File: src/rtl/reg_write_arbiter.sv
// reg_write_arbiter: four-way write arbiter and sequencer for a shared
// WIDTH-bit D-register. Grants one requester, drives reg_en/reg_d for HOLD
// cycles, then pulses a one-cycle ack.
// Configuration macro REG_WRITE_ARB_FIXED_PRIORITY_EN: when defined, the
// lowest-index request always wins; when undefined, round-robin from last+1.
module reg_write_arbiter #(
    parameter int unsigned WIDTH = 8,
    parameter int unsigned HOLD  = 2
) (
    input  logic                 clk,
    input  logic                 rst,
    input  logic [3:0]           req,
    input  logic [4*WIDTH-1:0]   d_in,
    output logic [3:0]           grant,
    output logic [3:0]           ack,
    output logic                 reg_en,
    output logic [WIDTH-1:0]     reg_d,
    output logic [WIDTH-1:0]     q,
    output logic                 busy
);

    localparam int unsigned NUM_REQ = 4;
    localparam int unsigned IDX_W   = 2;
    localparam int unsigned CNT_W   = 4;

    typedef enum logic [1:0] {
        IDLE = 2'd0,
        LOAD = 2'd1,
        ACK  = 2'd2
    } state_e;

    state_e                 state_q, state_d;
    logic [NUM_REQ-1:0]     grant_q, grant_d;
    logic [NUM_REQ-1:0]     ack_q, ack_d;
    logic                   reg_en_q, reg_en_d;
    logic                   busy_q, busy_d;
    logic [WIDTH-1:0]       reg_d_q, reg_d_d;
    logic [WIDTH-1:0]       q_q, q_d;
    logic [CNT_W-1:0]       cnt_q, cnt_d;

    logic                   win_vld;
    logic [IDX_W-1:0]       win_idx;
    logic [WIDTH-1:0]       win_data;

`ifndef REG_WRITE_ARB_FIXED_PRIORITY_EN
    logic [IDX_W-1:0]       last_q, last_d;
    logic [IDX_W-1:0]       grant_idx;
    logic [IDX_W-1:0]       cand;
`endif

    // Winner selection: scan order is the only difference between builds.
    always_comb begin
        win_vld = 1'b0;
        win_idx = '0;
`ifdef REG_WRITE_ARB_FIXED_PRIORITY_EN
        // Descending scan so the lowest asserted index is the last to write.
        for (int i = int'(NUM_REQ) - 1; i >= 0; i--) begin
            if (req[i]) begin
                win_vld = 1'b1;
                win_idx = IDX_W'(i);
            end
        end
`else
        cand = '0;
        // Scan last+4 down to last+1 so the first hit after last wins.
        for (int i = int'(NUM_REQ); i >= 1; i--) begin
            cand = last_q + IDX_W'(i);
            if (req[cand]) begin
                win_vld = 1'b1;
                win_idx = cand;
            end
        end
`endif
    end

    // Select the winning requester's data lane.
    always_comb begin
        win_data = '0;
        for (int i = 0; i < int'(NUM_REQ); i++) begin
            if (win_idx == IDX_W'(i)) begin
                win_data = d_in[i*WIDTH +: WIDTH];
            end
        end
    end

`ifndef REG_WRITE_ARB_FIXED_PRIORITY_EN
    // Encode the one-hot grant back to an index for the round-robin pointer.
    always_comb begin
        grant_idx = '0;
        for (int i = 0; i < int'(NUM_REQ); i++) begin
            if (grant_q[i]) begin
                grant_idx = IDX_W'(i);
            end
        end
    end
`endif

    // Next-state and next-output logic; outputs follow the next state.
    always_comb begin
        state_d = state_q;
        grant_d = grant_q;
        reg_d_d = reg_d_q;
        q_d     = q_q;
        cnt_d   = cnt_q;
`ifndef REG_WRITE_ARB_FIXED_PRIORITY_EN
        last_d  = last_q;
`endif
        unique case (state_q)
            IDLE: begin
                if (win_vld) begin
                    grant_d = NUM_REQ'(1) << win_idx;
                    reg_d_d = win_data;
                    cnt_d   = CNT_W'(HOLD - 1);
                    state_d = LOAD;
                end
            end
            LOAD: begin
                q_d = reg_d_q;
                if (cnt_q == '0) begin
                    state_d = ACK;
                end else begin
                    cnt_d = cnt_q - CNT_W'(1);
                end
            end
            ACK: begin
`ifndef REG_WRITE_ARB_FIXED_PRIORITY_EN
                last_d  = grant_idx;
`endif
                grant_d = '0;
                state_d = IDLE;
            end
            default: begin
                state_d = IDLE;
            end
        endcase
        reg_en_d = (state_d == LOAD);
        busy_d   = (state_d != IDLE);
        ack_d    = (state_d == ACK) ? grant_d : '0;
    end

    // State and output registers; reset abandons any transfer without ack.
    always_ff @(posedge clk or posedge rst) begin
        if (rst) begin
            state_q  <= IDLE;
            grant_q  <= '0;
            ack_q    <= '0;
            reg_en_q <= 1'b0;
            busy_q   <= 1'b0;
            reg_d_q  <= '0;
            q_q      <= '0;
            cnt_q    <= '0;
`ifndef REG_WRITE_ARB_FIXED_PRIORITY_EN
            last_q   <= IDX_W'(NUM_REQ - 1);
`endif
        end else begin
            state_q  <= state_d;
            grant_q  <= grant_d;
            ack_q    <= ack_d;
            reg_en_q <= reg_en_d;
            busy_q   <= busy_d;
            reg_d_q  <= reg_d_d;
            q_q      <= q_d;
            cnt_q    <= cnt_d;
`ifndef REG_WRITE_ARB_FIXED_PRIORITY_EN
            last_q   <= last_d;
`endif
        end
    end

    assign grant  = grant_q;
    assign ack    = ack_q;
    assign reg_en = reg_en_q;
    assign busy   = busy_q;
    assign reg_d  = reg_d_q;
    assign q      = q_q;

endmodule

File: config.mk
export PLATFORM = asap7
export DESIGN_NAME = reg_write_arbiter
export DESIGN_NICKNAME = d
export VERILOG_FILES = /design/src/rtl/reg_write_arbiter.sv
export SDC_FILE = /design/constraint.sdc
export NUM_CORES = 1
export LEC_CHECK = 0
export BUFFER_PORTS_ARGS = -buffer_cell BUFx4_ASAP7_75t_R
export CORE_MARGIN = 1.2
export CORE_UTILIZATION = 35
export CORNER = TC
export CTS_BUF_LIST = BUFx4_ASAP7_75t_R BUFx8_ASAP7_75t_R BUFx16f_ASAP7_75t_R
export CTS_CLUSTER_DIAMETER = 20
export DETAILED_ROUTE_END_ITERATION = 10
export HOLD_SLACK_MARGIN = 15.0
export PLACE_DENSITY_LB_ADDON = 0.12
export REMOVE_ABC_BUFFERS = 1
export SLEW_MARGIN = 20
export SYNTH_ARGS = -nofsm -noshare
export SYNTH_HDL_FRONTEND = slang
export SYNTH_SLANG_ARGS = --single-unit
File: constraint.sdc
# times in ps, capacitances in fF
create_clock -name clk -period 240 [get_ports clk]
set_input_delay 0 -clock clk [delete_from_list [all_inputs] [get_ports clk]]
set_output_delay 0 -clock clk [all_outputs]
set_load 2 [all_outputs]
==> results of run 1 <==
-- where the power goes --
group / total [mW] / internal, mW / switching [mW]
Clock: 0.120 / 0.0663 / 0.0539
Sequential: 0.287 / 0.253 / 0.0341
Combinational: 0.611 / 0.320 / 0.291
-- cell usage in the layout (no fill, tap or decap) --
master and instances:
BUFx4 68, BUFx2 58, INVx1 33, DFFASRHQNx1 33, TIEHIx1 33, OA21x2 14, BUFx3 11, AO32x1 10
OR3x1 9, AO21x1 8, AO221x1 8, OA22x2 8, AND2x2 5, OAI21x1 5, AOI21x1 4, NOR2x1 4
INVx2 3, AND4x1 3, NAND2x1 2, AND3x1 2, OAI22x1 2, AND2x4 2, BUFx8 2, OR4x2 1
NAND3x2 1, AND3x2 1, OA211x2 1, OR2x2 1, AO21x2 1, NAND2x2 1, AO33x2 1
-- cells by family after synthesis --
| family | after synthesis | synth area share, % |
|---|---|---|
| DFF | 33 | 48.75 |
| buffers and inverters | 46 | 10.40 |
| and+or+nand+nor | 32 | 12.73 |
| AOI/OAI and AO/OA | 61 | 27.95 |
| other | 1 | 0.1705 |
-- final cells by class --
cell class              instances  area (sq um)  share of cell area, %
repair buffers                132         11.62                  28.72
clock inverters                 1       0.05832                 0.1441
tie cells                      33         1.443                  3.568
multi-input cells              94         10.60                  26.20
well taps                      62         1.808                  4.468
inverters                      35         1.560                  3.856
clock buffers                   7        0.8602                  2.126
flip-flops and latches         33         12.51                  30.92
-- worst max path at each step --
| stage | depth (start not counted) | slack, ps | from | end |
|---|---|---|---|---|
| after global routing | 5 | 0.8 | last_q[1]$_DFFE_PP1P_ | reg_d[6]$_DFFE_PP0P_ |
| final | 5 | 5 | last_q[1]$_DFFE_PP1P_ | reg_d[6]$_DFFE_PP0P_ |
| after floorplan | 4 | -30 | reg_en$_DFF_PP0_ | ack[2]$_DFF_PP0_ |
| after CTS | 5 | 2 | last_q[1]$_DFFE_PP1P_ | reg_d[0]$_DFFE_PP0P_ |
| after global placement | 5 | 0.7 | last_q[1]$_DFFE_PP1P_ | reg_d[4]$_DFFE_PP0P_ |
| after detailed placement | 5 | -4 | last_q[1]$_DFFE_PP1P_ | ack[0]$_DFF_PP0_ |
-- state kept, by name (all words and copies together), names as in the netlist --
register / cells
last_q: 2
ack: 4
reg_d: 8
q: 8
grant: 4
cnt_q: 4
state_q: 1
busy: 1
reg_en: 1
-- synthesized netlist by cell type (3+ instances only) --
master       instances
INVx1               34
AOI21x1              4
DFFASRHQNx1         33
OA22x2               8
AND4x1               3
NOR2x1               4
OAI21x1              5
AO221x1              8
OA21x2              14
AO32x1              10
AO21x1               9
OR3x1                9
AND2x2               5
BUFx2                5
BUFx6f               4
-- what timing repair did --
action                                  in CTS  in global routing
endpoints found under the hold margin       43                  4
pin swaps                                    1                  1
resized for setup                            1                  1
setup buffers                                1                  0
cloned                                       1                  0
endpoints found under the setup margin      10                  8
hold buffers                                54                  4
-- metal layers --
layer	track usage, %	vias up	routed length, microns
M6	0	0	0
M2	14.92	1275	238
M7	0	-	0
M3	14.51	153	353
M5	2.980	0	39
M1	-	893	-
M4	1.984	44	61
-- critical path, cell delays in order (launching register included) --
cell         delay, ps
DFFASRHQNx1         77
AO21x1              34
OA21x2              23
OAI22x1             27
AO221x1             34
OA22x2              22
-- through the flow --
stage,setup WS (ps),hold slack [ps],power (mW),TNS [ps],cell area (sq um)
floorplan,-30.23,14.52,0.6801,-150.1,25.94
global placement,0.7056,37.91,0.8780,0,35.05
detailed placement,-3.546,38.07,0.8804,-20.72,35.05
CTS,2.036,15.02,1.023,0,40.15
global route,0.8045,15.31,1.061,0,40.46
finish,5.367,16.31,1.019,0,40.46
==> metrics, run 1 <==
total grt overflow 0; placed wire-length estimate 489.1 microns; via count 2365; Synth area leaders DFFASRHQNx1 (49%), INVx1 (5.8%), OA21x2 (5.6%); Worst Path Max Fanout 5; Clk pin slew, worst setup/hold paths 20 ps; Non-Filler Instances 397; fin util 57.02%; Final Max Tran Viols 0; Skew-Pair Late Insertion Delay 54 ps; worst hold path depth 4; GRT Util Overall 7.073%; Die Wd 10.96 microns; Synth top area share 48.75%; crit start category flip-flop; peak supply drop 6.028 mV; TritonCTS buffer count 5; Post-DRT Antenna Nets 0; status finished, final reports clean; register-to-register setup slack 5 ps; Period Utilization, post-route 97.76%; drc violations 0; Post-synth ARST share 100.0%; reg2reg start last_q[1]$_DFFE_PP1P_; area leader, netlist DFFASRHQNx1; FILL cells 386; Clock Sinks 33; core area 70.96 sq um; CP Capture Type flip-flop; # port buffers 63; vias per inst 5.957; final setup fails 0; I/O pins 64; vias in the first global route 2326; pwr/cell area 25180 nW/um^2; CTS tree done; wire length per cell 1.743 microns; Slew HR 80.71%; Mapped Cells 173; Clock Tree Buf Depth 2; YS warnings 1; synthesized area 25.66 sq um; first-pass GRT wire length 1086 microns; worst endpoint data arrival time 273 ps; RSZ-0062 raised after global routing no; Worst Hold Path EP reg_d[3]$_DFFE_PP0P_; worst hold path type in -> reg; Crit Path Class reg -> reg; ant diodes 0; Tightest Pin Transition 61.72 ps; post-placement cell count 329; Layout Nets 372; worst reg2reg endpoint reg_d[6]$_DFFE_PP0P_; Yosys reg bits 33; Die Ht 10.96 microns; syn_area_per_cell 0.1483 sq um; Leak 29.61 nW; max cap viols 0; TritonRoute pass-1 iters 4; Req. time, crit path 278 ps; Starting Density 36.16%; Layout area overhead 57.67%; share of the yosys chip area belonging to registers 48.75%; die area 120.2 sq um; routed wire length 692 microns; Yosys cell types 29; H-tree levels 2; fin crit period 234.6 ps; Fin. Hold Viols 0; Primary FF master, synth DFFASRHQNx1; Root Buffer Master BUFx4; final worst clock skew 2.873 ps; gpl congestion 0.5654; initial drt markers 43; Worst Reg-to-Reg Cells 5; pin count of the biggest net entering global routing 19; Max Clk Rate 4262 MHz; HP Start d_in[11]; share of layout cells above drive strength 1 53.43%; # rows 31
(Power assumes the default switching activity.)
==> inputs of run 2 (changes only) <==
--- a/config.mk
+++ b/config.mk
@@ -7,7 +7,7 @@
 export LEC_CHECK = 0
 export BUFFER_PORTS_ARGS = -buffer_cell BUFx4_ASAP7_75t_R
 export CORE_MARGIN = 1.2
-export CORE_UTILIZATION = 35
+export CORE_UTILIZATION = 32
 export CORNER = TC
 export CTS_BUF_LIST = BUFx4_ASAP7_75t_R BUFx8_ASAP7_75t_R BUFx16f_ASAP7_75t_R
 export CTS_CLUSTER_DIAMETER = 20
@@ -15,6 +15,7 @@
 export HOLD_SLACK_MARGIN = 15.0
 export PLACE_DENSITY_LB_ADDON = 0.12
 export REMOVE_ABC_BUFFERS = 1
+export SETUP_SLACK_MARGIN = 15.0
 export SLEW_MARGIN = 20
 export SYNTH_ARGS = -nofsm -noshare
 export SYNTH_HDL_FRONTEND = slang
==> constraint.sdc (replaced) <==
# times in ps, capacitances in fF
create_clock -name clk -period 240 [get_ports clk]
set_input_delay 0 -clock clk [delete_from_list [all_inputs] [get_ports clk]]
set_output_delay 0 -clock clk [all_outputs]
set_load 1 [all_outputs]
==> metrics, run 2 (synthesis gave the netlist of run 1 again) <==
status finished, final reports clean; pin count of the biggest net entering global routing 34; slowest stage delay, CP 74 ps; vias per inst 5.931; post-route M2 wirelength 237 microns; CP delay by family, top compound AO/OA/AOI/OAI gates; Die Wd 11.35 microns; Skew-Pair Late Insertion Delay 55 ps; critical path's slowest cell DFFASRHQNx1; Clk pin slew, worst setup/hold paths 22 ps; TritonCTS buffer count 5; Root Buffer Master BUFx4; CP Capture Type flip-flop; final setup fails 0; Die Ht 11.35 microns; final worst clock skew 3.379 ps; routed wire length 708 microns; core area 76.98 sq um; pwr/cell area 24810 nW/um^2; Layout Nets 378; GRT Util Overall 6.890%; Max Clk Rate 4198 MHz; fin area 41.36 sq um; max cap viols 0; TritonRoute pass-1 iters 4; Slew HR 80.49%; total grt overflow 0; Tightest Pin Transition 62.43 ps; peak supply drop 6.242 mV; Top Metal Used M5; CTS tree done; gpl congestion 0.5595; Power, Total 1.026 mW; Clock Tree Buf Depth 2; crit path cell chain AO21x1 > OA21x2 > OAI22x1 > AO32x1 > AND2x4; first-pass GRT wire length 1107 microns; Crit Path Class reg -> reg; drc violations 0; # rows 32; most frequent cells in the layout BUFx4 (68), BUFx2 (57), INVx1 (33), DFFASRHQNx1 (33), TIEHIx1 (33); die area 128.9 sq um; worst hold path type in -> reg; M3 WL 357 microns; share of layout cells above drive strength 1 53.96%; Req. time, crit path 278 ps; Worst Path Max Fanout 5; Period Utilization, post-route 99.25%; I/O pins 64; Layout area overhead 61.19%; placed wire-length estimate 501.6 microns; M4 WL 57 microns; final setup margin 1.808 ps; Starting Density 33.33%; # port buffers 63; Buf/Inv on CP 0; crit start category flip-flop; placed inst area 35.40 sq um; Post-DRT Antenna Nets 0; Setup WS pre-CTS 2.557 ps; wire length per cell 1.748 microns; Final Max Tran Viols 0; fin crit period 238.2 ps; most common cell after layout, fill and taps aside BUFx4; Fin. Hold Viols 0; Leak 30.61 nW; Clock Sinks 33; RSZ-0062 raised after global routing yes; via count 2402; worst endpoint data arrival time 276 ps; initial drt markers 53; H-tree levels 2; vias in the first global route 2298; ant diodes 0
==> run 2: what timing repair did <==
item                       4_1_cts  5_1_grt
setup buffers                    2        2
cloned                           1        2
hold endpoints to repair        42        1
resized for setup                1        1
setup endpoints to repair       12       13
pin swaps                        1        3
hold buffers                    56        1
==> run 2: path summary, 6_finish.rpt <==
kind / slack (ps) / to / cells after the start / startpoint
setup / recovery: 2 / ack[0]$_DFF_PP0_ / 5 / last_q[1]$_DFFE_PP1P_
hold / removal: 16 / reg_d[3]$_DFFE_PP0P_ / 4 / d_in[19]
setup reg to reg: 2 / ack[0]$_DFF_PP0_ / 5 / last_q[1]$_DFFE_PP1P_
hold reg to reg: 68 / cnt_q[3]$_DFFE_PP0P_ / 1 / cnt_q[3]$_DFFE_PP0P_
max in group asynchronous: 172 / last_q[0]$_DFFE_PP1P_ / 6 / rst
min in group asynchronous: 20 / ack[1]$_DFF_PP0_ / 6 / rst
==> run 2: metal layers <==
metal | vias to the layer above | global-route usage (%)
M7 | - | 0
M6 | 0 | 0
M5 | 0 | 3.517
M4 | 51 | 1.778
M3 | 169 | 14.46
M2 | 1274 | 13.83
M1 | 908 | -
==> run 2: through the flow <==
step,instances,setup TNS (ps),hold WS (ps),utilization [%]
after global placement,333,0,38.21,45.98
final,405,0,15.79,53.73
after CTS,400,0,15.16,52.82
after floorplan,194,-112.6,14.52,-
after global routing,405,-9.157,16.01,53.73
after detailed placement,333,0,37.58,45.98
==> run 2: worst register-to-register path, stage by stage (launching register included) <==
cell and delay (ps):
DFFASRHQNx1 74, AO21x1 33, OA21x2 24, OAI22x1 29, AO32x1 38, AND2x4 22
==> run 2: layout make-up <==
| class | instances | area (sq um) |
|---|---|---|
| fill | 405 | 35.62 |
| clock inverter | 2 | 0.1604 |
| tap | 64 | 1.866 |
| tie | 33 | 1.443 |
| sequential | 33 | 12.51 |
| clock buffer | 6 | 0.6853 |
| multi-input combinational | 96 | 10.98 |
| inverter | 35 | 1.560 |
| timing repair buffer | 136 | 12.16 |
==> run 2: power breakdown <==
part / internal (mW) / switching, mW
registers: 0.253 / 0.0337
clock network: 0.0552 / 0.0586
logic: 0.344 / 0.281
==> inputs of run 3 (changes only) <==
==> constraint.sdc (replaced) <==
# times in ps, capacitances in fF
create_clock -name clk -period 230 [get_ports clk]
set_input_delay 0 -clock clk [delete_from_list [all_inputs] [get_ports clk]]
set_output_delay 0 -clock clk [all_outputs]
set_load 1 [all_outputs]
==> metrics, run 3 (synthesis gave the netlist of run 1 again) <==
RSZ-0062 raised after global routing yes; Worst Reg-to-Reg Cells 5; Clock Tree Buf Depth 2; most frequent cells in the layout BUFx4 (69), BUFx2 (48), INVx1 (33), DFFASRHQNx1 (33), TIEHIx1 (33); TritonRoute pass-1 iters 3; placed wire-length estimate 503.2 microns; Starting Density 33.33%; H-tree levels 2; hold slack 16.02 ps; Die Ht 11.35 microns; max cap viols 0; crit path cell chain AO21x1 > OA21x2 > OAI22x1 > AO32x1 > OA22x2; Clock Sinks 33; M4 WL 63 microns; worst endpoint data arrival time 270 ps; fin util 53.37%; GRT Util Overall 7.004%; post-route M2 wirelength 245 microns; Power Internal 0.6978 mW; most common cell after layout, fill and taps aside BUFx4; Leak 30.36 nW; crit start category flip-flop; worst reg2reg endpoint reg_d[7]$_DFFE_PP0P_; status complete, but fails checks; pin count of the biggest net entering global routing 34; vias in the first global route 2345; core area 76.98 sq um; Period Utilization, post-route 101.1%; vias per inst 5.920; TritonCTS buffer count 5; Worst Path Max Fanout 5; Req. time, crit path 267 ps; die area 128.9 sq um; Fin. Hold Viols 0; Sw Pwr 0.3872 mW; first-pass GRT wire length 1117 microns; Comb power frac 62.1%; slowest stage delay, CP 72 ps; wire length per cell 1.817 microns; Layout area overhead 60.11%; drc violations 0; Crit Path Class reg -> reg; CTS tree done; Clk pin slew, worst setup/hold paths 21 ps; peak supply drop 5.202 mV; register-to-register setup slack -2 ps; routed wire length 723 microns; pwr/cell area 26410 nW/um^2; Die Wd 11.35 microns; M3 WL 360 microns; total grt overflow 0; worst hold path type in -> reg; # rows 32; gpl congestion 0.5586; critical path's slowest cell DFFASRHQNx1; CP Capture Type flip-flop; Max Clk Rate 4303 MHz; # port buffers 63; initial drt markers 61; share of layout cells above drive strength 1 53.29%; Tightest Pin Transition 67.94 ps; Final Max Tran Viols 0; Critical path origin last_q[1]$_DFFE_PP1P_; Slew HR 78.77%; Worst setup endpoint reg_d[7]$_DFFE_PP0P_; I/O pins 64; Post-DRT Antenna Nets 0; via count 2356; sequential power share 27.3%; ant diodes 0; Switching Share 35.68%; final worst clock skew 2.680 ps; failing checks negative setup slack; clock share of power 10.6%; Skew-Pair Late Insertion Delay 54 ps; fin crit period 232.4 ps; Root Buffer Master BUFx4; Layout Nets 372; reg2reg start last_q[1]$_DFFE_PP1P_; final setup margin -2.419 ps; FILL cells 408; final setup fails 5
## run 3: changes by cell type in the layout (fill, tap and decap cells not counted), sizes merged
cell,previous run,this run
INV,37,35
BUF,142,136
OA211,1,2
## run 3: critical path: cells and delay by family (launching register included)
| family | cells | cell delay [ps] |
|---|---|---|
| DFF | 1 | 72 |
| AOI/OAI and AO/OA | 5 | 143 |
## run 3: cell type report
type | count | area, sq um | area share, %
sequential | 33 | 12.51 | 30.45
timing repair buffer | 129 | 11.68 | 28.42
multi-input combinational | 97 | 11.23 | 27.32
tap | 64 | 1.866 | 4.542
inverter | 35 | 1.575 | 3.833
tie | 33 | 1.443 | 3.513
clock buffer | 7 | 0.7873 | 1.916
## run 3: worst min-delay path by stage
| stage | from | end | slack [ps] | depth (start not counted) |
|---|---|---|---|---|
| after floorplan | req[1] | grant[1]$_DFF_PP0_ | 15 | 1 |
| after global placement | rst | ack[1]$_DFF_PP0_ | 39 | 3 |
| after detailed placement | rst | ack[1]$_DFF_PP0_ | 38 | 3 |
| after CTS | d_in[12] | reg_d[4]$_DFFE_PP0P_ | 16 | 4 |
| after global routing | d_in[16] | reg_d[0]$_DFFE_PP0P_ | 15 | 4 |
| final | d_in[16] | reg_d[0]$_DFFE_PP0P_ | 16 | 4 |
## run 3: power groups by stage
| stage | registers (mW) | logic, mW | clock network (mW) |
|---|---|---|---|
| final | 0.296 | 0.674 | 0.115 |
| after global routing | 0.299 | 0.708 | 0.123 |
| after CTS | 0.296 | 0.660 | 0.117 |
| after detailed placement | 0.300 | 0.610 | 0 |
| after global placement | 0.300 | 0.607 | 0 |
| after floorplan | 0.317 | 0.369 | 0 |
## run 3: through the flow
stage	TNS, ps	total power, mW	cell area, sq um	std cells	setup slack [ps]
2_1_floorplan	-196.8	0.6866	25.94	194	-34.91
3_3_place_gp	-65.62	0.9069	35.49	334	-9.076
3_5_place_dp	-42.61	0.9102	35.49	334	-6.124
4_1_cts	-9.686	1.073	40.56	394	-2.571
5_1_grt	-65.21	1.130	41.09	398	-8.775
6_report	-7.504	1.085	41.09	398	-2.419
## run 3: routing by layer
layer	track usage, %	up-vias	share of wire [%]
M1	-	898	-
M2	13.51	1237	34
M3	14.95	163	50
M4	2.127	58	8.7
M5	3.550	0	7.3
M6	0	0	0
M7	0	-	0
## run 3: repair_timing
action                     in CTS  in global routing
gates resized for setup         2                  6
hold buffers                   46                  2
gates cloned                    4                  0
hold endpoints to repair       42                  2
pin swaps                       8                  2
setup buffers                   3                  2
setup endpoints to repair      16                 18
